<file path="src/rtl/seg_scan_ctrl.sv">
// Four-digit multiplexed 7-segment scanner. It blanks each digit slot briefly before driving it.
// New display data is double-buffered so that it only takes effect on a frame boundary.
module seg_scan_ctrl #(
  parameter int SCAN_DIV  = 25_000,
  parameter int BLANK_CYC = 500
) (
  input  logic        clk,
  input  logic        rst_n,
  input  logic [15:0] digit_data,
  input  logic [3:0]  dp_in,
  input  logic [3:0]  blank_mask,
  input  logic        load,
  output logic [3:0]  an,
  output logic [6:0]  seg,
  output logic        dp,
  output logic        frame_done
);

  typedef enum logic {
    BLANK = 1'b0,
    DRIVE = 1'b1
  } state_t;

  localparam logic [15:0] SLOT_LAST = 16'(SCAN_DIV - 1);
  localparam logic [15:0] BLANK_END = 16'(BLANK_CYC - 1);

  state_t      state;
  logic [15:0] slot_cnt;
  logic [1:0]  digit_idx;

  logic [15:0] disp_data;
  logic [3:0]  disp_dp;
  logic [3:0]  disp_mask;
  logic [15:0] stg_data;
  logic [3:0]  stg_dp;
  logic [3:0]  stg_mask;
  logic        pending;

  logic        slot_end;
  logic        xfer;
  logic [3:0]  cur_nib;

  assign slot_end = (slot_cnt == SLOT_LAST);
  assign xfer     = slot_end && (digit_idx == 2'd3);
  assign cur_nib  = disp_data[{digit_idx, 2'b00} +: 4];

  // Active-high {g,f,e,d,c,b,a} glyphs.
  function automatic logic [6:0] glyph(input logic [3:0] nib);
    case (nib)
      4'h0: glyph = 7'h3F;
      4'h1: glyph = 7'h06;
      4'h2: glyph = 7'h5B;
      4'h3: glyph = 7'h4F;
      4'h4: glyph = 7'h66;
      4'h5: glyph = 7'h6D;
      4'h6: glyph = 7'h7D;
      4'h7: glyph = 7'h07;
      4'h8: glyph = 7'h7F;
      4'h9: glyph = 7'h6F;
      4'hA: glyph = 7'h77;
      4'hB: glyph = 7'h7C;
      4'hC: glyph = 7'h39;
      4'hD: glyph = 7'h5E;
      4'hE: glyph = 7'h79;
      default: glyph = 7'h71;
    endcase
  endfunction

  always_ff @(posedge clk) begin
    if (!rst_n) begin
      state      <= BLANK;
      slot_cnt   <= '0;
      digit_idx  <= '0;
      an         <= 4'hF;
      seg        <= 7'h7F;
      dp         <= 1'b1;
      frame_done <= 1'b0;
      disp_data  <= '0;
      disp_dp    <= '0;
      disp_mask  <= '0;
      stg_data   <= '0;
      stg_dp     <= '0;
      stg_mask   <= '0;
      pending    <= 1'b0;
    end else begin
      slot_cnt <= slot_end ? 16'd0 : slot_cnt + 16'd1;
      if (slot_end) begin
        digit_idx <= digit_idx + 2'd1;
      end

      case (state)
        BLANK:   if (slot_cnt == BLANK_END) state <= DRIVE;
        default: if (slot_end) state <= BLANK;
      endcase

      // Outputs lag the scan position by one cycle.
      if (state == DRIVE) begin
        an <= ~(4'b0001 << digit_idx);
        if (disp_mask[digit_idx]) begin
          seg <= 7'h7F;
          dp  <= 1'b1;
        end else begin
          seg <= ~glyph(cur_nib);
          dp  <= ~disp_dp[digit_idx];
        end
      end else begin
        an  <= 4'hF;
        seg <= 7'h7F;
        dp  <= 1'b1;
      end

      frame_done <= xfer;

      // A load landing on the transfer cycle bypasses staging and wins over older staged data.
      if (xfer) begin
        if (load) begin
          disp_data <= digit_data;
          disp_dp   <= dp_in;
          disp_mask <= blank_mask;
        end else if (pending) begin
          disp_data <= stg_data;
          disp_dp   <= stg_dp;
          disp_mask <= stg_mask;
        end
        pending <= 1'b0;
      end else if (load) begin
        stg_data <= digit_data;
        stg_dp   <= dp_in;
        stg_mask <= blank_mask;
        pending  <= 1'b1;
      end
    end
  end

endmodule

</file>
<file path="config.mk">
export PLATFORM = ihp-sg13g2
export DESIGN_NAME = seg_scan_ctrl
export DESIGN_NICKNAME = d
export VERILOG_FILES = /design/src/rtl/seg_scan_ctrl.sv
export SDC_FILE = /design/constraint.sdc
export NUM_CORES = 1
export LEC_CHECK = 0
export BUFFER_PORTS_ARGS = -buffer_cell sg13g2_buf_2
export CAP_MARGIN = 10
export CORE_ASPECT_RATIO = 1.25
export CORE_UTILIZATION = 59
export CTS_CLUSTER_DIAMETER = 60
export CTS_CLUSTER_SIZE = 7
export DETAILED_ROUTE_END_ITERATION = 16
export PLACE_DENSITY = 0.81
export SLEW_MARGIN = 0
export SYNTH_ARGS = -nofsm -noshare
export SYNTH_HDL_FRONTEND = slang
export SYNTH_SLANG_ARGS = --single-unit
</file>
<file path="constraint.sdc">
create_clock -name clk -period 1.3 [get_ports clk]
set_input_delay 0.065 -clock clk [delete_from_list [all_inputs] [get_ports clk]]
set_output_delay 0.065 -clock clk [all_outputs]
set_load 0.01 [all_outputs]
</file>
* Yosys cells after proc, flatten, opt, wreduce, memory -nomap -nowiden
Memories as Yosys holds them, arrays and structs flattened.
Index checks and enable logic that the tools add are counted.
** Word-level totals
- Register bits :: 81
- Memory bits (read-only) :: 112
- Input bits :: 27
- Output and inout port bits :: 13
- Word-level logic and storage cells :: 53
- Memories :: 1
** Memory list
- (name not given) :: words 16, bits a word 7, rd ports 1, clocked after Yosys merged registers in 0, write ports 0, RTL line 49 : case (nib)
** Operators by class
- Add/subtract/negate cells :: 2
- $lt $le $gt $ge :: 1
- Equality and inequality tests :: 3
- Shifts and indexed selects :: 2
- Multiplexer cells :: 16
- Bitwise gates (word level) :: 6
- Reductions and logical operators :: 8
** Operators by type and width (count)
- $mux 16 :: 2
- $mux 7 :: 3
- $add 16x1->16 const B :: 1
- $eq 16x15->1 const B :: 1
- $eq 16x9->1 const B :: 1
- $mux 4 :: 4
- $shiftx 16x5->4 :: 1
- $not 7->7 :: 1
- $reduce_and 2->1 :: 3
- $mux 1 :: 5
- $bmux 1 s2 :: 2
- $not 1->1 :: 4
- $not 4->4 :: 1
- $reduce_or 2->1 :: 2
- $shl 1x2->4 const A :: 1
- $lt 2x3->1 const B :: 1
- $reduce_or 3->1 :: 1
- $add 2x1->2 const B :: 1
- $eq 2x2->1 const B :: 1
- $reduce_bool 2->1 :: 1
- $logic_and 1x1->1 :: 1

* Logic depth before layout (Yosys ltp)
Gate-level depths: netlist (run 1).
- Depth in word-level cells :: 6
- Gate-level depth with buffers :: 7
- Depth with buffers taken out :: 5

* Worst setup path after synthesis (run 1)
No wires, ideal clock.
- Kind :: register to register
- Start point :: register slot_cnt[2]
- End point :: register disp_data[10]
- Data arrival time :: 1.062 ns
- Required time :: 1.174 ns
- Path slack :: 0.112 ns
- Stages on the path, launching flop included :: 8
- Clock period less this slack :: 1.188 ns
- Cells stage by stage :: dfrbpq_1 -> nand3_1 -> nor4_2 -> nand4_1 -> buf_2 -> buf_4 -> nor2_1 -> nor3_1
** Between the ends
- Word-level cells in the longest chain between the ends :: 3
** RTL lines
- from (decl) :: RTL line 28 : logic [15:0] slot_cnt;
- from (signal assigned) :: RTL line 86 : slot_cnt <= slot_end ? 16'd0 : slot_cnt + 16'd1;
- $eq 16x15->1 :: RTL line 43 : assign slot_end = (slot_cnt == SLOT_LAST);
- $logic_and 1x1->1 :: RTL line 44 : assign xfer = slot_end && (digit_idx == 2'd3);
- $reduce_and 2->1 (no line)
- to (signal assigned) :: RTL line 117 : disp_data <= digit_data;
- to (signal assigned) :: RTL line 121 : disp_data <= stg_data;
- to (decl) :: RTL line 31 : logic [15:0] disp_data;
No other way between the ends.
A chain may end at the register's enable or synchronous reset.

* Final worst setup path (run 1)
- Start point :: register slot_cnt[0]
- End point :: register disp_data[2]
Same word-level chain as after synthesis.

==> impl_metrics.toml, run 1 <==
[placed_design]
gp_congestion = 0.482
placed_area_um2 = 8500
dp_hpwl_mm = 9.40
io_buffer_count = 39

[power]
pwr-share-clk = 0.308
p_sw_mw = 0.839
irDropWorstVdd_uv = 5110
p_per_area_nw_per_um2 = 557
leakagePower_nw = 217
p_int_mw = 4.48
combPwrFrac = 0.054
seq_power_share = 0.637
switching_share = 0.158

[timing]
setup_violations = 1
min_period_ns = 1.32
slew_headroom = 0.892
tns_ns = -0.0167
clock_skew_ns = 0.00481
whs_ns = 0.0914
post-route-period-util = 1.01
drv_fanout = 1
worstMarginPinSlew_ns = 0.270
hold_violations = 0
fmax_mhz = 759
setup_slack_ns = -0.0167
slew_viol_final = 0
rsz0062_at_grt = "yes"

[floorplan]
start_util = 0.611
rows = 32
die_w_um = 135
io_pins = 40
die_h_um = 159
core_area_um2 = 12000
dieArea_um2 = 21500
taps = 0

[yosys]
synth_mux_area_frac = 0.0933
synth_area_um2 = 7310
synth-simple-area-share = 0.246
synth_comb_area_leader = "simple AND/OR/NAND/NOR gates"
ys_ff_latch = 81
yosys_warnings = 1
synth_compound_area_frac = 0.0424
synthCells = 409
synthFlopType = "dfrbpq_1"
avgSynthCellArea_um2 = 17.9
synth_common_cells = "dfrbpq_1 (81), nor2_1 (50), nand2_1 (44)"
synth_cell_types = 29
yosysSeqAreaShare = 0.543
synth_top_area_cell = "dfrbpq_1"
synth_top_area_frac = 0.543
synth.area.top_cells = "dfrbpq_1 (54%), mux2_1 (6.2%), nor2_1 (5.0%), nand2_1 (4.4%), nand3_1 (4.2%)"
synth_xor_area_frac = 0.0357
synth.most_common_cell = "dfrbpq_1"

[worst_setup_path]
crit_chain = "nand3_1 -> buf_1 -> nor4_2 -> nand4_1 -> buf_4 -> buf_2 -> buf_8 -> nor2_1 -> nor3_1"
cp_slowest_cell = "dfrbpq_1"
r2r_end = "disp_data[2]"
worstPathRequired_ns = 1.51
r2r-start = "slot_cnt[0]"
ff2ff_path_depth = 9
path_max_fanout = 8
path_class = "flop to flop"
crit_path_end_kind = "flop"
slowest_delay_ns = 0.20
r2r_setup_slack_ns = -0.02
setup.worst_path.start_class = "flop"
crit_arrival_ns = 1.52

[global_route]
overflow = 0
grt_pass1_vias = 3333
grt_first_pass_wirelength_mm = 20.4
grt_max_degree = 17
grt_usage = 0.0834
antenna_found_initial = 0

[status]
failed_checks = "fanout limit, setup timing"
status = "complete, but fails checks"

[worst_hold_path]
hold_path_end = "pending"
worstHoldStart = "load"
hold_path_depth = 3
hp-class = "input pin to flop"

[layout]
diodes = 0
fillers = 460
area.growth.synth_to_final_pct = 30.8
postLayoutCellArea_um2 = 9560
post-route-util = 0.799
fin_nets = 640
drive_gt1_frac = 0.141

[cts]
clkTransAtPathRegs_ns = 0.03
cts_tree = "built"
cts-root-buf = "buf_4"
clkSinkCount = 81
worstSkewPairLatency_ns = 0.34
cts_buffers = 17
htreeDepth = 4
clockBufferDepth = 2

[route]
wl_mm = 13.0
vias = 3361
ant_nets = 0
firstDrtPassIters = 4
wl_per_cell_um = 20.8
viasPerCell = 5.37
drt_iter0_markers = 201
drcViolationCount = 0

[flow_run]
maxCapViolCount = 0
worst max-delay path, delay by kind of cell (launching register included):
family,cells,cell delay (ns)
AND/OR/NAND/NOR,5,0.55
flip-flops,1,0.20
buffers and inverters,4,0.43
repair_timing:
item                                   4_1_cts  5_1_grt
pin swaps                                    2       11
endpoints found under the hold margin       27        0
resized for setup                            1       26
setup buffers                                0        6
setup endpoints to repair                   21       50
hold buffers                                25        0
cells in the final DEF (no fill, tap or decap), types with 2 or more instances in the layout:
cell,synthesis,routed
tiehi,1,81
dfrbpq_1,81,78
buf_2,5,48
buf_1,17,48
nor2_1,50,47
nand2_1,44,44
nand3_1,34,34
o21ai_1,32,32
nor3_1,30,30
nor2b_1,29,29
mux2_1,25,25
dlygate4sd3_1,0,25
buf_8,1,22
inv_1,6,21
xnor2_1,12,12
mux4_1,6,6
nand2b_1,8,6
xor2_1,6,6
buf_4,4,6
nand4_1,5,5
and2_1,3,3
nor4_2,2,3
nor2_2,0,3
dfrbpq_2,0,3
nand2b_2,0,2
logic make-up (layout without fill, tap and decap cells):
| kind of cell | Yosys count | count (layout) |
|---|---|---|
| and+or+nand+nor | 211 | 211 |
| muxes | 31 | 31 |
| xor gates and xnor gates | 18 | 18 |
| buffers and inverters | 33 | 170 |
| other | 1 | 81 |
| DFF | 81 | 81 |
| AOI/OAI and AO/OA | 34 | 34 |
sequential cells by signal (all words and copies together) (netlist names):
name        count
seg             7
disp_dp         4
stg_mask        4
stg_data       16
an              4
digit_idx       2
stg_dp          4
disp_data      16
frame_done      1
state           1
pending         1
dp              1
slot_cnt       16
disp_mask       4
metrics by stage:
step | std cells | power [mW] | setup WS, ns
2_1_floorplan | 489 | 3.56 | 0.112
3_3_place_gp | 563 | 3.64 | 0.0638
3_5_place_dp | 563 | 3.64 | -0.0286
4_1_cts | 620 | 5.32 | 0.00413
5_1_grt | 626 | 5.47 | -0.0733
6_report | 626 | 5.32 | -0.0167
how the worst max path moves through the flow:
stage | start | end | slack (ns) | depth (start not counted)
after floorplan | slot_cnt[2] | disp_data[10] | 0.11 | 7
after global placement | slot_cnt[10] | stg_data[14] | 0.06 | 7
after detailed placement | slot_cnt[10] | stg_data[14] | -0.03 | 7
after CTS | slot_cnt[1] | stg_data[14] | 0.004 | 7
after global routing | slot_cnt[0] | disp_data[2] | -0.07 | 9
final | slot_cnt[0] | disp_data[2] | -0.02 | 9
final cells by class:
class	count	area, um^2	share of cell area
inverter	6	32.7	0.00342
timing repair buffer	132	1410	0.147
clock inverter	15	81.6	0.00854
tie	81	588	0.0615
clock buffer	17	392	0.0410
multi-input combinational	294	3080	0.323
sequential	81	3970	0.416
routing by layer:
layer | vias to the layer above | track usage | wire [um]
Metal5 | - | 0 | 0
Metal3 | 78 | 0.119 | 4950
Metal1 | 1794 | - | -
Metal4 | 0 | 0.00106 | 377
Metal2 | 1489 | 0.225 | 7700
power groups by stage:
stage	Clock [mW]	Combinational (mW)	Sequential [mW]
final	1.64	0.289	3.39
after global routing	1.77	0.318	3.39
after detailed placement	0	0.221	3.42
after floorplan	0	0.143	3.42
after global placement	0	0.216	3.42
after CTS	1.66	0.269	3.39
Power figures use the tool's default switching activity.
==> run 2, diff against run 1 <==
==> constraint.sdc (replaced) <==
create_clock -name clk -period 1.48 [get_ports clk]
set_input_delay 0.074 -clock clk [delete_from_list [all_inputs] [get_ports clk]]
set_output_delay 0.074 -clock clk [all_outputs]
set_load 0.01 [all_outputs]
==> impl_metrics.toml, run 2 (synthesis results as in run 1) <==
[cts]
clockBufferDepth = 2
cts-root-buf = "buf_4"
clkTransAtPathRegs_ns = 0.03
cts_buffers = 17
htreeDepth = 4
cts_tree = "built"
clkSinkCount = 81
worstSkewPairLatency_ns = 0.33

[worst_setup_path]
r2r-start = "slot_cnt[0]"
cp_top_family = "simple AND/OR/NAND/NOR gates"
crit_arrival_ns = 1.60
worstPathRequired_ns = 1.67
path_buf_inv = 4
cp_slowest_cell = "or4_1"
crit_chain = "nand3_1 -> or4_1 -> o21ai_1 -> buf_2 -> buf_8 -> buf_2 -> buf_4 -> nand3_1 -> o21ai_1"
slowest_delay_ns = 0.25
crit_path_end_kind = "flop"
path_class = "flop to flop"
path_max_fanout = 8
setup.worst_path.start_class = "flop"
r2r_setup_slack_ns = 0.07
crit_start = "slot_cnt[0]"

[route]
drt_iter0_markers = 226
wl_metal3_mm = 4.76
viasPerCell = 5.35
firstDrtPassIters = 4
wl_per_cell_um = 20.4
drcViolationCount = 0
ant_nets = 0
wl_mm = 12.5
route.metal4.wl_um = 310
wl_metal2_mm = 7.46
vias = 3282

[global_route]
antenna_found_initial = 0
grt_pass1_vias = 3349
grt_max_degree = 17
grt_first_pass_wirelength_mm = 20.6
overflow = 0
grt_usage = 0.0839

[floorplan]
taps = 0
rows = 32
die_w_um = 135
die_h_um = 159
core_area_um2 = 12000
dieArea_um2 = 21500
io_pins = 40
start_util = 0.611

[status]
status = "complete, but fails checks"
failed_checks = "fanout limit"

[layout]
reg_top3 = "disp_data (16), slot_cnt (16), stg_data (16)"
area.growth.synth_to_final_pct = 28.2
final_common_cell = "tiehi"
layout.cells.most_common_list = "tiehi (81), dfrbpq_1 (80), nor2_1 (50), buf_2 (47), nand2_1 (43)"
fin_nets = 627
postLayoutCellArea_um2 = 9370
diodes = 0
drive_gt1_frac = 0.126

[timing]
clock_skew_ns = 0.00439
worstMarginPinSlew_ns = 0.340
drv_fanout = 1
min_period_ns = 1.41
hold_violations = 0
setup_slack_ns = 0.0717
tns_ns = 0
post-route-period-util = 0.952
slew_headroom = 0.864
fmax_mhz = 710
rsz0062_at_grt = "no"
slew_viol_final = 0
setup_violations = 0

[worst_hold_path]
worstHoldStart = "load"
hp-class = "input pin to flop"

[power]
irDropWorstVdd_uv = 9490
leakagePower_nw = 228
p_total_mw = 4.65
p_per_area_nw_per_um2 = 496

[flow_run]
maxCapViolCount = 0

[placed_design]
placed_area_um2 = 8400
gp_congestion = 0.476
dp_hpwl_mm = 9.28
pre_cts_slack_ns = -0.0853
io_buffer_count = 39
[run 2: changes by cell type in the layout (fill, tap and decap cells not counted), moves of 3 or more]
cell	previous run	this run
nor2_1	47	50
buf_8	22	18
nor2_2	3	0
buf_1	48	42
[run 2: worst paths after layout]
kind                  to  cells past startpoint
max reg2reg  stg_data[0]                      9
max          stg_data[0]                      9
min              pending                      3
min reg2reg  stg_data[5]                      2
[run 2: area by class of cell]
class | count | area [um^2]
sequential | 81 | 3970
multi-input combinational | 294 | 3070
fill | 464 | 2590
timing repair buffer | 119 | 1230
tie | 81 | 588
clock buffer | 17 | 392
clock inverter | 15 | 81.6
inverter | 6 | 32.7
[run 2: timing repair]
action,CTS,global route
setup endpoints to repair,15,18
resized for setup,1,12
setup buffers,3,1
hold buffers,25,0
endpoints found under the hold margin,25,0
pin swaps,2,5
[run 2: through the flow]
step           std cells   util  hold WS, ns
5_1_grt              613  0.783        0.101
6_report             613  0.783        0.104
2_1_floorplan        489      -        0.179
3_3_place_gp         551  0.702        0.252
3_5_place_dp         552  0.702        0.259
4_1_cts              612  0.779       0.0797
[run 2: worst min-delay path, delay by kind of cell]
kind	cells	cell delay [ns]
buf+inv	1	0.11
simple gates	2	0.21
[run 2: routing by layer]
metal   track usage  vias up  share of wire
Metal5            0        -              0
Metal4     0.000845        0          0.025
Metal3        0.115       56           0.38
Metal2        0.232     1453           0.60
Metal1            -     1773              -
[run 2: where the power goes]
group	internal, mW	switching, mW
registers	2.96	0.0171
clock network	0.844	0.580
logic	0.121	0.121
